The PDK used here is IHP SG13G2 with a modified .lib file: the timing, capacitance and power values were changed, while the .lef, .gds and wire RC files are unchanged. All results below are for the modified .lib, and differ from what the original PDK gives.

### config.mk
export PLATFORM = ihp-sg13g2
export DESIGN_NAME = memory_round_ctrl
export DESIGN_NICKNAME = d
export VERILOG_FILES = /design/src/rtl/memory_game_pkg.sv /design/src/rtl/pattern_lfsr.sv /design/src/rtl/memory_round_ctrl.sv
export SDC_FILE = /design/constraint.sdc
export NUM_CORES = 1
export LEC_CHECK = 0
export BUFFER_PORTS_ARGS = -buffer_cell sg13g2_buf_2
export CORE_UTILIZATION = 49
export CTS_CLUSTER_SIZE = 6
export DETAILED_ROUTE_END_ITERATION = 16
export GPL_TIMING_DRIVEN = 1
export LIB_FILES = /design/modified/sg13g2_stdcell_typ_1p20V_25C.lib
export PLACE_DENSITY = 0.84
export SYNTH_ARGS = -nofsm -noshare
export SYNTH_HDL_FRONTEND = slang
export SYNTH_SLANG_ARGS = --single-unit
export TNS_END_PERCENT = 20
### constraint.sdc
create_clock -name clock -period 1.7 [get_ports clock]
set_input_delay 0.34 -clock clock [delete_from_list [all_inputs] [get_ports clock]]
set_output_delay 0.34 -clock clock [all_outputs]
set_load 0.005 [all_outputs]
### src/rtl/memory_game_pkg.sv
// Shared types and constants for the memory-tester game blocks.
// Holds the round state encoding, LFSR constants and the timeout-per-level helper.
package memory_game_pkg;

    typedef enum logic [2:0] {
        IDLE  = 3'd0,
        GEN   = 3'd1,
        SHOW  = 3'd2,
        ARM   = 3'd3,
        ENTRY = 3'd4,
        WIN   = 3'd5,
        LOSE  = 3'd6
    } state_e;

    localparam int         DIGIT_W_DEF   = 4;
    localparam logic [7:0] LFSR_SEED_DEF = 8'hA5;
    // Feedback taps for x^8+x^6+x^5+x^4+1 with the MSB as the x^8 stage.
    localparam logic [7:0] LFSR_TAPS     = 8'hB8;

    // Timeout shrinks by one per level above 1 and never drops below min_time.
    function automatic logic [3:0] level_to_reconfig(
        input logic [3:0] lvl,
        input logic [3:0] base_time,
        input logic [3:0] min_time
    );
        logic [3:0] dec;
        logic [3:0] t;
        dec = (lvl == 4'd0) ? 4'd0 : (lvl - 4'd1);
        t   = (dec >= base_time) ? min_time : (base_time - dec);
        return (t < min_time) ? min_time : t;
    endfunction

endpackage

### src/rtl/pattern_lfsr.sv
// 8-bit Fibonacci LFSR producing pattern digits; the digit is the low bits
// of the current value, so the caller captures it before requesting a shift.
module pattern_lfsr
    import memory_game_pkg::*;
#(
    parameter int         DIGIT_W = DIGIT_W_DEF,
    parameter logic [7:0] SEED    = LFSR_SEED_DEF
) (
    input  logic               clock,
    input  logic               rst,
    input  logic               load_en,
    input  logic               advance_en,
    output logic [DIGIT_W-1:0] digit
);

    logic [7:0] lfsr_q;
    logic [7:0] lfsr_d;

    // Next value: reload takes priority over a shift
    always_comb begin
        lfsr_d = lfsr_q;
        if (load_en) begin
            lfsr_d = SEED;
        end else if (advance_en) begin
            lfsr_d = {lfsr_q[6:0], ^(lfsr_q & LFSR_TAPS)};
        end else begin
            lfsr_d = lfsr_q;
        end
    end

    // LFSR register
    always_ff @(posedge clock or posedge rst) begin
        if (rst) begin
            lfsr_q <= SEED;
        end else begin
            lfsr_q <= lfsr_d;
        end
    end

    assign digit = lfsr_q[DIGIT_W-1:0];

endmodule

### src/rtl/memory_round_ctrl.sv
// Round sequencer for the memory-tester game: builds a pattern, shows it,
// arms the reconfigurable timer and judges the player's key entries.
module memory_round_ctrl
    import memory_game_pkg::*;
#(
    parameter int         DIGIT_W    = DIGIT_W_DEF,
    parameter int         MAX_LEN    = 8,
    parameter int         SHOW_TICKS = 16,
    parameter int         BASE_TIME  = 10,
    parameter int         MIN_TIME   = 2,
    parameter logic [7:0] LFSR_SEED  = LFSR_SEED_DEF
) (
    input  logic               clock,
    input  logic               rst,
    input  logic               start,
    input  logic               key_valid,
    input  logic [DIGIT_W-1:0] key_code,
    input  logic               time_out,
    output logic               timer_enable,
    output logic               timer_stop,
    output logic [3:0]         timer_reconfig,
    output logic [DIGIT_W-1:0] disp_digit,
    output logic               disp_valid,
    output logic [3:0]         level,
    output logic [7:0]         score,
    output logic               round_win,
    output logic               game_over,
    output logic               busy
);

    localparam int                IDX_W     = (MAX_LEN > 1) ? $clog2(MAX_LEN) : 1;
    localparam int                TICK_W    = $clog2(SHOW_TICKS + 1);
    localparam logic [TICK_W-1:0] TICK_LAST = TICK_W'(SHOW_TICKS - 1);
    localparam logic [3:0]        BASE_T    = 4'(BASE_TIME);
    localparam logic [3:0]        MIN_T     = 4'(MIN_TIME);
    localparam logic [3:0]        LEVEL_MAX = 4'(MAX_LEN - 1);

    state_e              state_q, state_d;
    logic [IDX_W-1:0]    idx_q, idx_d;
    logic [TICK_W-1:0]   tick_q, tick_d;
    logic [DIGIT_W-1:0]  pattern_q [MAX_LEN];
    logic [DIGIT_W-1:0]  pattern_d [MAX_LEN];
    logic                timer_enable_q, timer_enable_d;
    logic                timer_stop_q, timer_stop_d;
    logic [3:0]          timer_reconfig_q, timer_reconfig_d;
    logic [DIGIT_W-1:0]  disp_digit_q, disp_digit_d;
    logic                disp_valid_q, disp_valid_d;
    logic [3:0]          level_q, level_d;
    logic [7:0]          score_q, score_d;
    logic                round_win_q, round_win_d;
    logic                game_over_q, game_over_d;
    logic                busy_q, busy_d;

    logic                advance_s;
    logic [DIGIT_W-1:0]  lfsr_digit_s;
    logic [IDX_W-1:0]    last_idx_s;
    logic [IDX_W-1:0]    idx_inc_s;
    logic [8:0]          score_sum_s;

    pattern_lfsr #(
        .DIGIT_W (DIGIT_W),
        .SEED    (LFSR_SEED)
    ) u_lfsr (
        .clock      (clock),
        .rst        (rst),
        .load_en    (1'b0),
        .advance_en (advance_s),
        .digit      (lfsr_digit_s)
    );

    // Pattern length is level+1, so the final digit index equals the level.
    assign last_idx_s  = level_q[IDX_W-1:0];
    assign idx_inc_s   = idx_q + IDX_W'(1);
    assign score_sum_s = {1'b0, score_q} + {5'd0, level_q} + 9'd1;

    // Round sequencing and next values for every registered output
    always_comb begin
        state_d          = state_q;
        idx_d            = idx_q;
        tick_d           = tick_q;
        pattern_d        = pattern_q;
        timer_enable_d   = 1'b0;
        timer_stop_d     = 1'b0;
        timer_reconfig_d = timer_reconfig_q;
        disp_digit_d     = disp_digit_q;
        disp_valid_d     = disp_valid_q;
        level_d          = level_q;
        score_d          = score_q;
        round_win_d      = 1'b0;
        advance_s        = 1'b0;

        case (state_q)
            IDLE, LOSE: begin
                if (start) begin
                    level_d = 4'd1;
                    score_d = 8'd0;
                    idx_d   = '0;
                    state_d = GEN;
                end else begin
                    state_d = state_q;
                end
            end
            GEN: begin
                advance_s         = 1'b1;
                pattern_d[idx_q]  = lfsr_digit_s;
                if (idx_q == last_idx_s) begin
                    idx_d        = '0;
                    tick_d       = '0;
                    disp_valid_d = 1'b1;
                    disp_digit_d = pattern_q[0];
                    state_d      = SHOW;
                end else begin
                    idx_d = idx_inc_s;
                end
            end
            SHOW: begin
                if (tick_q == TICK_LAST) begin
                    tick_d = '0;
                    if (idx_q == last_idx_s) begin
                        idx_d            = '0;
                        disp_valid_d     = 1'b0;
                        disp_digit_d     = '0;
                        timer_enable_d   = 1'b1;
                        timer_reconfig_d = level_to_reconfig(level_q, BASE_T, MIN_T);
                        state_d          = ARM;
                    end else begin
                        idx_d        = idx_inc_s;
                        disp_digit_d = pattern_q[idx_inc_s];
                    end
                end else begin
                    tick_d = tick_q + TICK_W'(1);
                end
            end
            ARM: begin
                idx_d   = '0;
                state_d = ENTRY;
            end
            ENTRY: begin
                // Expiry beats a simultaneous key press and needs no stop pulse.
                if (time_out) begin
                    state_d = LOSE;
                end else if (key_valid) begin
                    if (key_code == pattern_q[idx_q]) begin
                        if (idx_q == last_idx_s) begin
                            idx_d        = '0;
                            timer_stop_d = 1'b1;
                            round_win_d  = 1'b1;
                            state_d      = WIN;
                        end else begin
                            idx_d = idx_inc_s;
                        end
                    end else begin
                        timer_stop_d = 1'b1;
                        state_d      = LOSE;
                    end
                end else begin
                    state_d = state_q;
                end
            end
            WIN: begin
                score_d = score_sum_s[8] ? 8'hFF : score_sum_s[7:0];
                level_d = (level_q >= LEVEL_MAX) ? level_q : (level_q + 4'd1);
                idx_d   = '0;
                state_d = GEN;
            end
            default: begin
                state_d = IDLE;
            end
        endcase

        busy_d      = (state_d != IDLE) && (state_d != LOSE);
        game_over_d = (state_d == LOSE);
    end

    // State, pattern store and registered outputs
    always_ff @(posedge clock or posedge rst) begin
        if (rst) begin
            state_q          <= IDLE;
            idx_q            <= '0;
            tick_q           <= '0;
            for (int i = 0; i < MAX_LEN; i++) begin
                pattern_q[i] <= '0;
            end
            timer_enable_q   <= 1'b0;
            timer_stop_q     <= 1'b0;
            timer_reconfig_q <= BASE_T;
            disp_digit_q     <= '0;
            disp_valid_q     <= 1'b0;
            level_q          <= 4'd0;
            score_q          <= 8'd0;
            round_win_q      <= 1'b0;
            game_over_q      <= 1'b0;
            busy_q           <= 1'b0;
        end else begin
            state_q          <= state_d;
            idx_q            <= idx_d;
            tick_q           <= tick_d;
            pattern_q        <= pattern_d;
            timer_enable_q   <= timer_enable_d;
            timer_stop_q     <= timer_stop_d;
            timer_reconfig_q <= timer_reconfig_d;
            disp_digit_q     <= disp_digit_d;
            disp_valid_q     <= disp_valid_d;
            level_q          <= level_d;
            score_q          <= score_d;
            round_win_q      <= round_win_d;
            game_over_q      <= game_over_d;
            busy_q           <= busy_d;
        end
    end

    assign timer_enable   = timer_enable_q;
    assign timer_stop     = timer_stop_q;
    assign timer_reconfig = timer_reconfig_q;
    assign disp_digit     = disp_digit_q;
    assign disp_valid     = disp_valid_q;
    assign level          = level_q;
    assign score          = score_q;
    assign round_win      = round_win_q;
    assign game_over      = game_over_q;
    assign busy           = busy_q;

endmodule

### ihp-sg13g2_excerpts/config.mk
# Some lines of ihp-sg13g2/config.mk
# A value set with ?= is a default, which the design's own settings replace.
export DONT_USE_CELLS += \
sg13g2_lgcp_1 \
sg13g2_sighold \
sg13g2_slgcp_1 \
sg13g2_dfrbp_2
export MIN_ROUTING_LAYER    ?= Metal2
export MAX_ROUTING_LAYER    ?= Metal5
### ihp-sg13g2_excerpts/tech.lef
# Some lines of ihp-sg13g2/lef/sg13g2_tech.lef
LAYER Metal2
  TYPE ROUTING ;
  DIRECTION VERTICAL ;
  PITCH 0.48 ;
  WIDTH 0.20 ;
END Metal2
LAYER Metal3
  TYPE ROUTING ;
  DIRECTION HORIZONTAL ;
  PITCH 0.42 ;
  WIDTH 0.20 ;
END Metal3
LAYER Metal4
  TYPE ROUTING ;
  DIRECTION VERTICAL ;
  PITCH 0.48 ;
  WIDTH 0.20 ;
END Metal4
LAYER Metal5
  TYPE ROUTING ;
  DIRECTION HORIZONTAL ;
  PITCH 0.42 ;
  WIDTH 0.20 ;
END Metal5
# Some lines of ihp-sg13g2/lef/sg13g2_stdcell.lef
SITE CoreSite
  CLASS CORE ;
  SIZE 0.48 BY 3.78 ;
END CoreSite
### ihp-sg13g2_excerpts/setRC.tcl
# Some lines of ihp-sg13g2/setRC.tcl
# Resistance in kohm and capacitance in pF, per um of wire. Final timing uses extracted values instead.
set_layer_rc -layer Metal2 -resistance 2.53519E-03 -capacitance 1.69121E-04
set_layer_rc -layer Metal3 -resistance 1.54329E-03 -capacitance 1.82832E-04
set_layer_rc -layer Metal4 -resistance 6.31424E-04 -capacitance 1.66454E-04
set_layer_rc -layer Metal5 -resistance 6.84051E-04 -capacitance 8.57431E-05
set_wire_rc -signal -resistance 2.07259E-03 -capacitance 1.73072E-04
set_wire_rc -clock -resistance 2.48603E-03 -capacitance 1.44812E-04
### ihp-sg13g2_excerpts/modified/cells.lib
/* modified .lib (not the original values) */
/* Excerpt of the modified library that the flow read. Cells: for some kinds of gate, the type with
   the most instances after synthesis (run 1). It also covers part of the worst setup path after
   synthesis (run 1). Some of that path's arcs have their delay table, with only the index points
   near the path's slews and loads. Where several tables fit an arc's edges, the slowest sets its
   delay; tables that set no delay on this path are left out. Further tables are examples, with
   their first few index points only. Other cells, attributes and tables are omitted. */
/* /design/modified/sg13g2_stdcell_typ_1p20V_25C.lib (modified) */
library (sg13g2_stdcell_typ_1p20V_25C) {
  delay_model : table_lookup;
  capacitive_load_unit (1,pf);
  leakage_power_unit : "1pW";
  time_unit : "1ns";
  voltage_unit : "1V";
  input_threshold_pct_fall : 50;
  input_threshold_pct_rise : 50;
  nom_voltage : 1.2;
  output_threshold_pct_fall : 50;
  output_threshold_pct_rise : 50;
  slew_lower_threshold_pct_fall : 20;
  slew_lower_threshold_pct_rise : 20;
  slew_upper_threshold_pct_fall : 80;
  slew_upper_threshold_pct_rise : 80;
  power_lut_template (POWER_7x7ds1) {
    variable_1 : input_transition_time;
    variable_2 : total_output_net_capacitance;
  }
  lu_table_template (TIMING_DELAY_7x7ds1) {
    variable_1 : input_net_transition;
    variable_2 : total_output_net_capacitance;
  }
  power_lut_template (passive_POWER_7x1ds1) {
    variable_1 : input_transition_time;
  }
  cell (sg13g2_a21oi_1) {
    area : 9.072;
    cell_leakage_power : 137.372;
    pin (Y) {
      direction : "output";
      function : "!((A1*A2)+B1)";
      max_capacitance : 0.3;
    }
    pin (A1) {
      direction : "input";
      capacitance : 0.00256183;
    }
    pin (A2) {
      direction : "input";
      capacitance : 0.00259207;
    }
    pin (B1) {
      direction : "input";
      capacitance : 0.00244655;
    }
  }
  cell (sg13g2_a21oi_2) {
    area : 14.5152;
    pin (Y) {
      direction : "output";
      function : "!((A1*A2)+B1)";
      max_capacitance : 0.6;
      timing () {
        related_pin : "A2";
        timing_sense : negative_unate;
        timing_type : combinational;
        cell_fall (TIMING_DELAY_7x7ds1) {
          index_1 ("0.0186, 0.0966, 0.174");
          index_2 ("0.001, 0.0468");
          values ( \
            "0.0435759, 0.14758", \
            "0.0735095, 0.187584", \
            "0.0927012, 0.222111" \
          );
        }
      }
    }
    pin (A1) {
      direction : "input";
      capacitance : 0.00494108;
    }
    pin (A2) {
      direction : "input";
      capacitance : 0.00516824;
    }
    pin (B1) {
      direction : "input";
      capacitance : 0.00479409;
    }
  }
  cell (sg13g2_and2_1) {
    area : 9.072;
    cell_leakage_power : 165.132;
    pin (X) {
      direction : "output";
      function : "(A*B)";
      max_capacitance : 0.3;
      timing () {
        related_pin : "A";
        timing_sense : positive_unate;
        timing_type : combinational;
        cell_rise (TIMING_DELAY_7x7ds1) {
          index_1 ("0.0186, 0.0966, 0.174");
          index_2 ("0.001, 0.0234");
          values ( \
            "0.0961314, 0.195869", \
            "0.142806, 0.243955", \
            "0.173436, 0.275783" \
          );
        }
      }
    }
    pin (A) {
      direction : "input";
      capacitance : 0.00254256;
    }
    pin (B) {
      direction : "input";
      capacitance : 0.00253612;
    }
  }
  cell (sg13g2_buf_1) {
    area : 7.2576;
    cell_leakage_power : 140.103;
    pin (X) {
      direction : "output";
      function : "A";
      max_capacitance : 0.3;
    }
    pin (A) {
      direction : "input";
      capacitance : 0.00242183;
    }
  }
  cell (sg13g2_buf_2) {
    area : 9.072;
    pin (X) {
      direction : "output";
      function : "A";
      max_capacitance : 0.6;
      timing () {
        related_pin : "A";
        timing_sense : positive_unate;
        timing_type : combinational;
        cell_rise (TIMING_DELAY_7x7ds1) {
          index_1 ("0.0186, 0.0966, 0.174");
          index_2 ("0.001, 0.0468");
          values ( \
            "0.0655999, 0.147656", \
            "0.109405, 0.192726", \
            "0.137748, 0.222802" \
          );
        }
      }
    }
    pin (A) {
      direction : "input";
      capacitance : 0.00280261;
    }
  }
  cell (sg13g2_dfrbpq_1) {
    area : 48.9888;
    cell_leakage_power : 479.885;
    pin (Q) {
      direction : "output";
      function : "IQ";
      max_capacitance : 0.3;
      timing () {
        related_pin : "CLK";
        timing_sense : non_unate;
        timing_type : rising_edge;
        cell_rise (TIMING_DELAY_7x7ds1) {
          index_1 ("0.0186, 0.0966");
          index_2 ("0.001, 0.0234");
          values ( \
            "0.121923, 0.172814", \
            "0.151229, 0.202568" \
          );
        }
      }
    }
    pin (CLK) {
      direction : "input";
      capacitance : 0.00246502;
      internal_power () {
        rise_power (passive_POWER_7x1ds1) {
          index_1 ("0.0186, 0.0966, 0.174");
          values ( \
            "0.00629668, 0.00607648, 0.00609153" \
          );
        }
      }
    }
    pin (D) {
      direction : "input";
      capacitance : 0.00126346;
    }
    pin (RESET_B) {
      direction : "input";
      capacitance : 0.00452713;
    }
    ff (IQ,IQN) {
      clear : "RESET_B'";
      clocked_on : "CLK";
      next_state : "D";
    }
  }
  cell (sg13g2_inv_1) {
    area : 5.4432;
    cell_leakage_power : 90.0946;
    pin (Y) {
      direction : "output";
      function : "!(A)";
      max_capacitance : 0.3;
      timing () {
        related_pin : "A";
        timing_sense : negative_unate;
        timing_type : combinational;
        cell_rise (TIMING_DELAY_7x7ds1) {
          index_1 ("0.0186, 0.0966, 0.174");
          index_2 ("0.001, 0.0234, 0.039");
          values ( \
            "0.0183026, 0.0755582, 0.114042", \
            "0.0354517, 0.113367, 0.153384", \
            "0.0440188, 0.143317, 0.188001" \
          );
        }
      }
    }
    pin (A) {
      direction : "input";
      capacitance : 0.00329757;
    }
  }
  cell (sg13g2_mux2_1) {
    area : 18.144;
    cell_leakage_power : 300.534;
    pin (X) {
      direction : "output";
      function : "(!S*A0)+(S*A1)";
      max_capacitance : 0.3;
      timing () {
        related_pin : "S";
        timing_sense : negative_unate;
        timing_type : combinational;
        when : "(A0 * !A1)";
        cell_fall (TIMING_DELAY_7x7ds1) {
          index_1 ("0.0186, 0.0966, 0.174");
          index_2 ("0.001, 0.0234");
          values ( \
            "0.196822, 0.290651", \
            "0.244229, 0.337956", \
            "0.274438, 0.367997" \
          );
        }
      }
      internal_power () {
        related_pin : "S";
        rise_power (POWER_7x7ds1) {
          index_1 ("0.0186, 0.0966");
          index_2 ("0.001, 0.0234, 0.039");
          values ( \
            "0.00816909, 0.00851163, 0.00853638", \
            "0.00808689, 0.00841206, 0.00846462" \
          );
        }
      }
    }
    pin (A0) {
      direction : "input";
      capacitance : 0.00236347;
    }
    pin (A1) {
      direction : "input";
      capacitance : 0.00245192;
    }
    pin (S) {
      direction : "input";
      capacitance : 0.00429276;
    }
  }
  cell (sg13g2_nand2_1) {
    area : 7.2576;
    cell_leakage_power : 75.5584;
    pin (Y) {
      direction : "output";
      function : "!(A*B)";
      max_capacitance : 0.3;
      timing () {
        related_pin : "B";
        timing_sense : negative_unate;
        timing_type : combinational;
        cell_fall (TIMING_DELAY_7x7ds1) {
          index_1 ("0.0186, 0.0966");
          index_2 ("0.001, 0.0234");
          values ( \
            "0.0438261, 0.160219", \
            "0.074618, 0.206325" \
          );
        }
      }
    }
    pin (A) {
      direction : "input";
      capacitance : 0.00259734;
    }
    pin (B) {
      direction : "input";
      capacitance : 0.00268031;
    }
  }
  cell (sg13g2_nor2_1) {
    area : 7.2576;
    cell_leakage_power : 77.1189;
    pin (Y) {
      direction : "output";
      function : "!(A+B)";
      max_capacitance : 0.3;
      timing () {
        related_pin : "A";
        timing_sense : negative_unate;
        timing_type : combinational;
        cell_rise (TIMING_DELAY_7x7ds1) {
          index_1 ("0.0186, 0.0966, 0.174");
          index_2 ("0.001, 0.0234");
          values ( \
            "0.0486596, 0.200584", \
            "0.0761083, 0.236686", \
            "0.0910229, 0.268187" \
          );
        }
      }
    }
    pin (A) {
      direction : "input";
      capacitance : 0.00294946;
    }
    pin (B) {
      direction : "input";
      capacitance : 0.00283149;
    }
  }
  cell (sg13g2_o21ai_1) {
    area : 9.072;
    cell_leakage_power : 127.906;
    pin (Y) {
      direction : "output";
      function : "!((A1+A2)*B1)";
      max_capacitance : 0.3;
      timing () {
        related_pin : "A1";
        timing_sense : negative_unate;
        timing_type : combinational;
        cell_rise (TIMING_DELAY_7x7ds1) {
          index_1 ("0.0186, 0.0966");
          index_2 ("0.001, 0.0234, 0.039");
          values ( \
            "0.0507995, 0.169957, 0.251548", \
            "0.0724647, 0.194584, 0.276391" \
          );
        }
      }
      internal_power () {
        related_pin : "B1";
        rise_power (POWER_7x7ds1) {
          index_1 ("0.0186, 0.0966");
          index_2 ("0.001, 0.0234");
          values ( \
            "0.00138091, 0.00179967", \
            "0.00125586, 0.00160722" \
          );
        }
      }
    }
    pin (A1) {
      direction : "input";
      capacitance : 0.00269724;
    }
    pin (A2) {
      direction : "input";
      capacitance : 0.00267248;
    }
    pin (B1) {
      direction : "input";
      capacitance : 0.0025677;
    }
  }
  cell (sg13g2_or2_1) {
    area : 9.072;
    cell_leakage_power : 102.257;
    pin (X) {
      direction : "output";
      function : "(A+B)";
      max_capacitance : 0.3;
      timing () {
        related_pin : "A";
        timing_sense : positive_unate;
        timing_type : combinational;
        cell_rise (TIMING_DELAY_7x7ds1) {
          index_1 ("0.0186, 0.0966, 0.174");
          index_2 ("0.001, 0.0234");
          values ( \
            "0.0687674, 0.149256", \
            "0.114107, 0.195234", \
            "0.143346, 0.225534" \
          );
        }
      }
    }
    pin (A) {
      direction : "input";
      capacitance : 0.00259219;
    }
    pin (B) {
      direction : "input";
      capacitance : 0.00241198;
    }
  }
  cell (sg13g2_xnor2_1) {
    area : 14.5152;
    cell_leakage_power : 222.034;
    pin (Y) {
      direction : "output";
      function : "!(A^B)";
      max_capacitance : 0.3;
      timing () {
        related_pin : "B";
        timing_sense : non_unate;
        timing_type : combinational;
        cell_rise (TIMING_DELAY_7x7ds1) {
          index_1 ("0.0186, 0.0966");
          index_2 ("0.001, 0.0234");
          values ( \
            "0.0523254, 0.200033", \
            "0.0837374, 0.240008" \
          );
        }
      }
    }
    pin (A) {
      direction : "input";
      capacitance : 0.0053407;
    }
    pin (B) {
      direction : "input";
      capacitance : 0.00483389;
    }
  }
}
(results with the modified .lib)
Cells and area after synthesis (run 1), for the excerpt's cell types
Cells by type: dfrbpq_1 (count 77, total area 3772.1 sq um); mux2_1 (count 47, total area 852.8 sq um); o21ai_1 (count 34, total area 308.4 sq um); nor2_1 (count 33, total area 239.5 sq um); nand2_1 (count 30, total area 217.7 sq um); a21oi_1 (count 27, total area 244.9 sq um); inv_1 (count 24, total area 130.6 sq um); buf_1 (count 14, total area 101.6 sq um); xnor2_1 (count 12, total area 174.2 sq um); and2_1 (count 9, total area 81.6 sq um); buf_2 (count 7, total area 63.5 sq um); or2_1 (count 4, total area 36.3 sq um); a21oi_2 (count 1, total area 14.5 sq um); types not in the excerpt (20) (count 112, total area 1561.9 sq um); total (count 431, total area 7799.8 sq um).

Cell delays on the worst setup path before layout (run 1)
No wires, ideal clock.

Path type: register to register. Launch clock arrival: 0.0000 ns.

Arcs: dfrbpq_1 (arc CLK->Q, edge in and out rise->rise, input slew 0.0000 ns, load capacitance 0.0093 pF, arc delay 0.1338 ns); buf_8 (arc A->X, edge in and out rise->rise, input slew 0.0383 ns, load capacitance 0.0266 pF, arc delay 0.0883 ns); buf_8 (arc A->X, edge in and out rise->rise, input slew 0.0323 ns, load capacitance 0.0387 pF, arc delay 0.0904 ns); mux2_1 (arc S->X, edge in and out rise->fall, input slew 0.0388 ns, load capacitance 0.0023 pF, arc delay 0.2146 ns); mux4_1 (arc A1->X, edge in and out fall->fall, input slew 0.0474 ns, load capacitance 0.0048 pF, arc delay 0.2650 ns); xnor2_1 (arc B->Y, edge in and out fall->rise, input slew 0.0630 ns, load capacitance 0.0028 pF, arc delay 0.0824 ns); nand2_1 (arc B->Y, edge in and out rise->fall, input slew 0.0673 ns, load capacitance 0.0069 pF, arc delay 0.0964 ns); a221oi_1 (arc C1->Y, edge in and out fall->rise, input slew 0.0736 ns, load capacitance 0.0028 pF, arc delay 0.1015 ns); buf_2 (arc A->X, edge in and out rise->rise, input slew 0.1152 ns, load capacitance 0.0158 pF, arc delay 0.1432 ns); a21oi_2 (arc A2->Y, edge in and out rise->fall, input slew 0.0550 ns, load capacitance 0.0069 pF, arc delay 0.0715 ns); mux2_1 (arc S->X, edge in and out fall->rise, input slew 0.0812 ns, load capacitance 0.0012 pF, arc delay 0.2032 ns).

Arrival: 1.4904 ns. Required time: 1.6020 ns. Slack: 0.1116 ns.

(results with the modified .lib)
==> results of run 1 <==
[metal layers]
layer   vias up  global-route usage [%]  part of all wire, %
Metal4        0                   0.559                  5.9
Metal1     1771                       -                    -
Metal3      138                    11.2                   41
Metal2     1603                    20.6                   53
Metal5        -                       0                    0
[cells by family (layout without fill, tap and decap cells)]
group / after synthesis / count (layout)
and+or+nand+nor: 145 / 145
DFF: 77 / 77
xor gates and xnor gates: 12 / 12
AOI/OAI and AO/OA: 91 / 91
muxes: 56 / 56
buffers and inverters: 50 / 134
[report_power, final]
| part | switching [mW] | total (mW) | internal, mW |
|---|---|---|---|
| Combinational | 0.951 | 1.71 | 0.755 |
| Sequential | 0.299 | 2.10 | 1.80 |
| Clock | 0.461 | 0.903 | 0.441 |
| Total | 1.71 | 4.71 | 3.00 |
[layout by cell type, fill, tap and decap left out]
cell type,synthesis,final
nand4_1,6,6
inv_1,24,24
mux2_1,47,47
buf_4,1,1
a21o_1,12,12
dfrbpq_2,0,2
o21ai_1,34,34
dfrbpq_1,77,75
xnor2_1,12,12
a21oi_2,1,3
a22oi_1,7,7
or3_1,2,2
and4_1,3,3
nor2b_2,0,1
buf_2,7,39
nand3_1,14,14
buf_1,14,52
buf_8,3,18
nor4_2,1,1
nand2b_1,8,8
nand2_2,0,1
nand2_1,30,29
a221oi_1,10,10
and3_1,3,3
nor3_1,15,15
nor3_2,2,2
and2_1,9,9
nor4_1,2,2
nor2b_1,9,8
a21oi_1,27,25
nor2_1,33,32
nor2_2,1,2
mux4_1,9,9
or2_1,4,4
nand3b_1,3,3
[area by class of cell]
| cell class | instances | area (um2) |
|---|---|---|
| sequential | 77 | 3780 |
| multi-input combinational | 304 | 3620 |
| clock buffer | 20 | 414 |
| timing repair buffer | 90 | 757 |
| inverter | 24 | 131 |
| fill | 852 | 6990 |
[flip-flops by register name (all words and copies together) (netlist names), 3 cells and up]
register and cells:
pattern_q 32, score 8, u_lfsr.lfsr_q 8, tick_q 5, disp_digit 4, level 4
timer_reconfig 4, idx_q 3, state_q 3
[critical path, cell delays in order (launching register included)]
cell and delay (ns):
dfrbpq_2 0.18, buf_8 0.11, buf_1 0.10, and3_1 0.17
a21o_1 0.09, a22oi_1 0.09, a21o_1 0.20, a221oi_1 0.27
buf_2 0.18, nand3b_1 0.12, nand3_1 0.07
[repair_timing]
action                     CTS  global route
setup endpoints to repair    4            10
setup buffers                2             3
hold buffers                 0             0
pin swaps                    0             5
gates resized for setup      4             6
[how the worst max path moves through the flow]
stage	slack [ns]	start	endpoint	cells after the start
after floorplan	0.11	idx_q[0]	idx_q[0]	10
after global placement	0.03	idx_q[0]	busy	9
after detailed placement	-0.08	idx_q[0]	busy	9
after CTS	0.009	idx_q[0]	busy	9
after global routing	-0.09	idx_q[0]	busy	9
final	0.02	idx_q[1]	busy	10
[stage by stage]
stage                     power, mW  worst slack (ns)  utilization, %  TNS (ns)
after floorplan                3.25             0.112               -         0
after global placement         3.65            0.0343            52.4         0
after detailed placement       3.75           -0.0786            52.4    -0.137
after CTS                      4.68           0.00874            55.2         0
after global routing           5.06           -0.0868            55.5    -0.176
final                          4.71            0.0151            55.5         0
==> impl_metrics.json, run 1 <==
{
  "drt-total-wl_mm": 14.5,
  "holdWs_ns": 0.207,
  "ys_seq_area_share_pct": 48.4,
  "antenna_found_initial": 0,
  "endpoint_kind": "flip-flop",
  "design.core.area_um2": 15700,
  "grt_pass1_vias": 3591,
  "reg2reg_from": "idx_q[1]",
  "h-tree-depth": 4,
  "hold-path-endpoint": "game_over",
  "grt_first_pass_wirelength_mm": 23.2,
  "die_w_um": 161,
  "drcViolationCount": 0,
  "wl_metal2_mm": 7.74,
  "firstDrtPassIters": 4,
  "cts.sinks": 77,
  "placementRows": 33,
  "synth_commonest_cells": "dfrbpq_1 (77), mux2_1 (47), o21ai_1 (34)",
  "muxShareOfSynthArea_pct": 15.3,
  "syn-instance-count": 431,
  "power.density_nw_per_um2": 541,
  "slew_headroom_pct": 84.8,
  "violations": "fanout limit",
  "grt_max_degree": 17,
  "num_vias": 3512,
  "drive_above_1_share_pct": 13.6,
  "place_congestion": 0.490,
  "cts_inserted_buffers": 17,
  "hold_path_depth": 3,
  "max_freq_mhz": 594,
  "ys_ff_latch": 77,
  "synthXorXnorAreaFrac_pct": 2.23,
  "p_leak_nw": 506,
  "period_share_pct": 99.1,
  "rsz0062_at_grt": "true",
  "synth_ff_type": "dfrbpq_1",
  "nets": 523,
  "syn-num-nets": 440,
  "grt_overflow": 0,
  "cts.clk_slew.worst_paths_ns": 0.04,
  "dr.first_iter.drc_count": 237,
  "via_per_inst": 6.82,
  "r2r_cells": 10,
  "synth_most_common_cell": "dfrbpq_1",
  "syn2layout_area_growth_pct": 11.5,
  "crit_required_ns": 2.01,
  "synth_compound_area_share_pct": 12.1,
  "hpwl_mm": 11.2,
  "drv_fanout": 1,
  "taps": 0,
  "stdcell_count": 515,
  "dieArea_um2": 26000,
  "worst_slew_pin_slew_ns": 0.380,
  "final.min_clock_period_ns": 1.68,
  "post_synth_and_or_nand_nor_area_fraction_pct": 16.5,
  "drv_cap": 0,
  "design_area_um2": 8700,
  "diodes": 0,
  "place_inst": 490,
  "reg2reg_to": "busy",
  "synth_comb_area_leader": "simple AND/OR/NAND/NOR gates",
  "r2r_slack_ns": 0.02,
  "yosysUniqueCellTypes": 33,
  "critPathArrivalTime_ns": 2.00,
  "drv_slew": 0,
  "skew_ns": 0.00609,
  "status": "finished with violations",
  "start_util_pct": 49.7,
  "drtAntennaViolNets": 0,
  "synth_area_per_cell_um2": 18.1,
  "clk_latency_ns": 0.41,
  "placedInstanceArea_um2": 8220,
  "worstSetupPathType": "reg2reg",
  "yosys_warnings": 1,
  "wl_metal4_um": 852,
  "min_from": "time_out",
  "cts_root_buffer": "buf_4",
  "hold_viol_final": 0,
  "yosys-top-cells-area": "dfrbpq_1 (48%), mux2_1 (11%), mux4_1 (4.4%), o21ai_1 (4.0%), a21oi_1 (3.1%)",
  "crit_fanout": 8,
  "boundaryPins": 35,
  "grt_usage_pct": 7.80,
  "hp-class": "in2reg",
  "irDropWorstVdd_mv": 6.01,
  "cts_max_path_buffers": 2,
  "setup_viol": 0,
  "synth_largest_area_cell": "dfrbpq_1",
  "avgRoutedWirePerCell_um": 28.1,
  "cts_tree": "built",
  "synth_top_area_share_pct": 48.4,
  "die_h_um": 161,
  "numPortBuffers": 34,
  "synthesis.area_um2": 7800,
  "wl_metal3_mm": 5.88,
  "start_kind": "flip-flop"
}
Power figures use the tool's default switching activity.
==> inputs of run 2 (changes only) <==
Settings changed: CTS_BUF_LIST from default to sg13g2_buf_16.
(results with the modified .lib)
==> run 2 against run 1 <==
  * The flow still finishes with violations (fanout limit)
  * Sequential share of layout area down 1.8 points
  * Sequential power about the same
  * Core utilization up 2.4 points
  * Register-to-register slack about the same
  * Routed wire length up 2.4%
  * Critical path depth unchanged
  * First-iteration DRC count up 0.84%
  * Largest power group unchanged
  * Combinational power about the same
  * Via count down 0.17%
  * Maximum frequency up 0.43%
  * Worst setup slack better by 0.0072 ns
==> impl_metrics.json, run 2 (synthesis results as in run 1) <==
{
  "boundaryPins": 35,
  "period_share_pct": 98.7,
  "skew_ns": 0.0152,
  "grt_pass1_vias": 3596,
  "final.min_clock_period_ns": 1.68,
  "grt_first_pass_wirelength_mm": 23.7,
  "grt_overflow": 0,
  "worst_slew_pin_slew_ns": 0.381,
  "via_per_inst": 6.81,
  "placedInstanceArea_um2": 8220,
  "grt_max_degree": 17,
  "die_h_um": 161,
  "grt_util_metal4_pct": 0.402,
  "placementRows": 33,
  "grt_usage_pct": 7.98,
  "dieArea_um2": 26000,
  "cts_max_path_buffers": 2,
  "drtAntennaViolNets": 0,
  "hold_path_depth": 1,
  "cts_root_buffer": "buf_16",
  "dr.first_iter.drc_count": 239,
  "cts.sinks": 77,
  "drv_fanout": 1,
  "nets": 523,
  "hpwl_mm": 11.2,
  "drt-total-wl_mm": 14.8,
  "rsz0062_at_grt": "true",
  "top_usage_layer": "Metal2",
  "drv_cap": 0,
  "irDropWorstVdd_mv": 8.05,
  "numPortBuffers": 34,
  "firstDrtPassIters": 4,
  "die_w_um": 161,
  "grt_use_metal3_pct": 11.5,
  "avgRoutedWirePerCell_um": 28.8,
  "crit_fanout": 8,
  "max_flop_register": "pattern_q",
  "drv_slew": 0,
  "final_common_cell": "dfrbpq_1",
  "final-seq-area_um2": 3780,
  "holdBufCountCts": 0,
  "design.core.area_um2": 15700,
  "critPathArrivalTime_ns": 1.84,
  "clk_latency_ns": 0.27,
  "num_vias": 3506,
  "status": "finished with violations",
  "syn2layout_area_growth_pct": 16.4,
  "setup_viol": 0,
  "cts.clk_slew.worst_paths_ns": 0.03,
  "drive_above_1_share_pct": 13.8,
  "start_kind": "flip-flop",
  "design_area_um2": 9080,
  "multi_input_area_um2": 3630,
  "antenna_found_initial": 0,
  "grtUsagemetal2_pct": 21.2,
  "fillCellCount": 820,
  "max_freq_mhz": 596,
  "drcViolationCount": 0,
  "hold_viol_final": 0,
  "power.density_nw_per_um2": 582,
  "place_congestion": 0.490,
  "worstSetupPathType": "reg2reg",
  "cts_tree": "built",
  "p_total_mw": 5.28,
  "violations": "fanout limit",
  "r2r_cells": 10,
  "largest_reg_flops": 32,
  "start_util_pct": 49.7,
  "endpoint_kind": "flip-flop",
  "slew_headroom_pct": 84.8,
  "diodes": 0,
  "layout_common_cells": "dfrbpq_1 (75), buf_1 (49), mux2_1 (47), buf_2 (39), o21ai_1 (34)",
  "holdWs_ns": 0.215,
  "taps": 0,
  "hp-class": "reg2reg",
  "p_leak_nw": 498,
  "crit_required_ns": 1.86,
  "cts_inserted_buffers": 17,
  "h-tree-depth": 4
}
## run 2: changes by cell type in the layout (fill, tap and decap cells not counted), sizes merged
cell | previous run | this run
inv | 24 | 27
buf | 110 | 107
## run 2: area by class of cell
cell class / count / share of cell area (%)
clock buffers: 17 / 8.50
clock inverters: 3 / 0.180
inverters: 24 / 1.44
multi-input cells: 304 / 39.9
flip-flops and latches: 77 / 41.6
repair buffers: 90 / 8.34
## run 2: final timing paths
check	slack, ns	from	to
max in group asynchronous	0.85	rst	disp_digit[3]
min in group asynchronous	0.53	rst	idx_q[2]
worst min-delay path	0.22	u_lfsr.lfsr_q[6]	u_lfsr.lfsr_q[7]
worst min register to register	0.22	u_lfsr.lfsr_q[6]	u_lfsr.lfsr_q[7]
worst max register to register	0.02	idx_q[1]	busy
worst max-delay path	0.02	idx_q[1]	busy
## run 2: what timing repair did
action                                  CTS  global route
resized for setup                         4             7
endpoints found under the setup margin    3            12
setup buffers                             2             3
pin swaps                                 0             5
## run 2: metrics by stage
step                      setup TNS [ns]  instances  util, %  setup slack (ns)
final                                  0        515     57.9            0.0223
after global routing              -0.184        515     57.9           -0.0890
after CTS                              0        512     57.6            0.0139
after floorplan                        0        431        -             0.112
after detailed placement          -0.137        490     52.4           -0.0786
after global placement                 0        490     52.4            0.0343
## run 2: per-layer routing
layer   wire length, um  up-vias
Metal4              901        0
Metal3             5940      144
Metal5                0        -
Metal1                -     1764
Metal2             7980     1598
## run 2: power breakdown
part | internal [mW] | total [mW] | switching [mW]
Clock | 0.867 | 1.46 | 0.595
Sequential | 1.81 | 2.11 | 0.297
Combinational | 0.755 | 1.71 | 0.956
## run 2: worst max-delay path, cell delays in order, from the launching register on
cell and delay [ns]:
dfrbpq_2 0.18, buf_8 0.11, buf_1 0.10, and3_1 0.17, a21o_1 0.09, a22oi_1 0.09, a21o_1 0.20, a221oi_1 0.26
buf_2 0.18, nand3b_1 0.12, nand3_1 0.08
==> inputs of run 3 (changes only) <==
Settings changed: CORE_MARGIN from default to 20, PLACE_DENSITY 0.84 to default, PLACE_DENSITY_LB_ADDON from default to 0.3.
(results with the modified .lib)
==> run 3 against run 2 <==
  * The run still ends with fanout limit unresolved
  * Non-clock buffer count increased by 12
  * Via count rose by 0.31%
  * Sequential share of layout area is 0.46 points lower
  * Largest cell class unchanged
  * First-iteration DRC count up 0.84%
  * Combinational power about the same
  * Clock skew fell by 0.0064 ns
  * Critical path type unchanged
  * Global-route usage down 0.60 points
  * Largest power group unchanged
  * Worst setup slack about the same
  * Highest routed layer unchanged
  * Die area rose by 6.3%
  * Sequential power about the same
  * Final cell count up 2.3%
  * Core utilization grew 2.4 points
==> impl_metrics.json, run 3 (synthesis results as in run 1) <==
{
  "die_h_um": 166,
  "crit_required_ns": 1.87,
  "syn2layout_area_growth_pct": 17.6,
  "taps": 0,
  "start_kind": "flip-flop",
  "diodes": 0,
  "max_flop_register": "pattern_q",
  "grt_overflow": 0,
  "grt_first_pass_wirelength_mm": 23.5,
  "reg2reg_from": "idx_q[1]",
  "fillCellCount": 756,
  "r2r_cells": 9,
  "hold-path-endpoint": "u_lfsr.lfsr_q[7]",
  "cts_max_path_buffers": 2,
  "cts_inserted_buffers": 17,
  "cts.sinks": 77,
  "reg2reg_to": "busy",
  "irDropWorstVdd_mv": 8.52,
  "drt-total-wl_mm": 14.6,
  "power.density_nw_per_um2": 572,
  "holdWs_ns": 0.210,
  "drtAntennaViolNets": 0,
  "clk_latency_ns": 0.26,
  "die_w_um": 166,
  "p_leak_nw": 466,
  "hp-class": "reg2reg",
  "setup_viol": 0,
  "design.core.area_um2": 15200,
  "antenna_found_initial": 0,
  "dr.first_iter.drc_count": 241,
  "final.min_clock_period_ns": 1.68,
  "place_ws_ns": -0.0914,
  "num_vias": 3517,
  "hold_path_depth": 1,
  "violations": "fanout limit",
  "cts_root_buffer": "buf_16",
  "numPortBuffers": 34,
  "worst_slew_pin_slew_ns": 0.401,
  "grt_max_degree": 17,
  "slew_headroom_pct": 84.0,
  "drv_cap": 0,
  "drv_slew": 0,
  "max_freq_mhz": 596,
  "final_common_cell": "dfrbpq_1",
  "status": "finished with violations",
  "hpwl_mm": 11.1,
  "skew_ns": 0.00886,
  "hold_viol_final": 0,
  "cts.clk_slew.worst_paths_ns": 0.03,
  "r2r_slack_ns": 0.02,
  "endpoint_kind": "flip-flop",
  "worstSetupPathType": "reg2reg",
  "largest_reg_flops": 32,
  "drcViolationCount": 0,
  "nets": 535,
  "grt_usage_pct": 7.38,
  "avgRoutedWirePerCell_um": 27.7,
  "holdBufCountCts": 0,
  "crit_fanout": 7,
  "start_util_pct": 51.3,
  "h-tree-depth": 4,
  "period_share_pct": 98.7,
  "firstDrtPassIters": 4,
  "placementRows": 32,
  "rsz0062_at_grt": "true",
  "via_per_inst": 6.67,
  "critPathArrivalTime_ns": 1.84,
  "cts_tree": "built",
  "min_from": "u_lfsr.lfsr_q[6]",
  "drv_fanout": 1,
  "dieArea_um2": 27600,
  "drive_above_1_share_pct": 12.9,
  "boundaryPins": 35,
  "layout_setup_ws_ns": 0.0227,
  "grt_pass1_vias": 3576,
  "layout_common_cells": "dfrbpq_1 (76), buf_1 (58), mux2_1 (47), buf_2 (39), o21ai_1 (34)",
  "place_congestion": 0.500
}
## run 3: changes by cell type in the layout (fill, tap and decap cells not counted), sizes merged
| cell | change |
|---|---|
| buf | +12 |
## run 3: worst max path at each step
stage	start	end	slack (ns)	cells past startpoint
final	idx_q[1]	busy	0.02	9
after global routing	idx_q[1]	busy	-0.1	9
after CTS	idx_q[0]	busy	0.006	9
after detailed placement	idx_q[0]	busy	-0.09	9
after global placement	idx_q[0]	busy	-0.04	9
after floorplan	idx_q[0]	idx_q[0]	0.11	10
## run 3: area by class of cell
class	instances	area, um2	share of cell area, %
multi-input combinational	304	3610	39.3
inverter	24	131	1.42
sequential	77	3770	41.1
clock buffer	17	771	8.41
timing repair buffer	102	875	9.54
clock inverter	3	16.3	0.178
## run 3: metal layers
metal / wire [um] / vias to the layer above / part of all wire, % / track usage [%]
Metal5: 0 / - / 0 / 0
Metal3: 6540 / 100 / 45 / 11.7
Metal1: - / 1792 / - / -
Metal2: 7460 / 1625 / 51 / 18.6
Metal4: 582 / 0 / 4.0 / 0.0812
## run 3: worst max-delay path: stages, from the launching register on
cell,delay [ns]
dfrbpq_1,0.18
buf_1,0.11
inv_1,0.13
mux4_1,0.40
xnor2_1,0.13
nand2_2,0.10
a221oi_1,0.17
buf_2,0.18
nand3b_1,0.11
nand3_1,0.07
## run 3: per-stage QoR
stage | util [%] | std cells | cell area, um2 | TNS, ns | power, mW
6_report | 60.3 | 527 | 9170 | 0 | 5.25
5_1_grt | 60.3 | 527 | 9170 | -0.390 | 5.59
4_1_cts | 60.1 | 524 | 9150 | 0 | 5.26
3_5_place_dp | 54.9 | 503 | 8340 | -0.159 | 3.77
3_3_place_gp | 54.9 | 503 | 8340 | -0.0588 | 3.71
2_1_floorplan | - | 431 | 7800 | 0 | 3.25
## run 3: repair_timing
item                       CTS  global route
setup endpoints to repair    2             9
pin swaps                    0             3
gates resized for setup      4             1
setup buffers                1             3
## run 3: where the power goes
group | internal (mW) | switching [mW]
Clock | 0.867 | 0.577
Sequential | 1.81 | 0.308
Combinational | 0.759 | 0.932
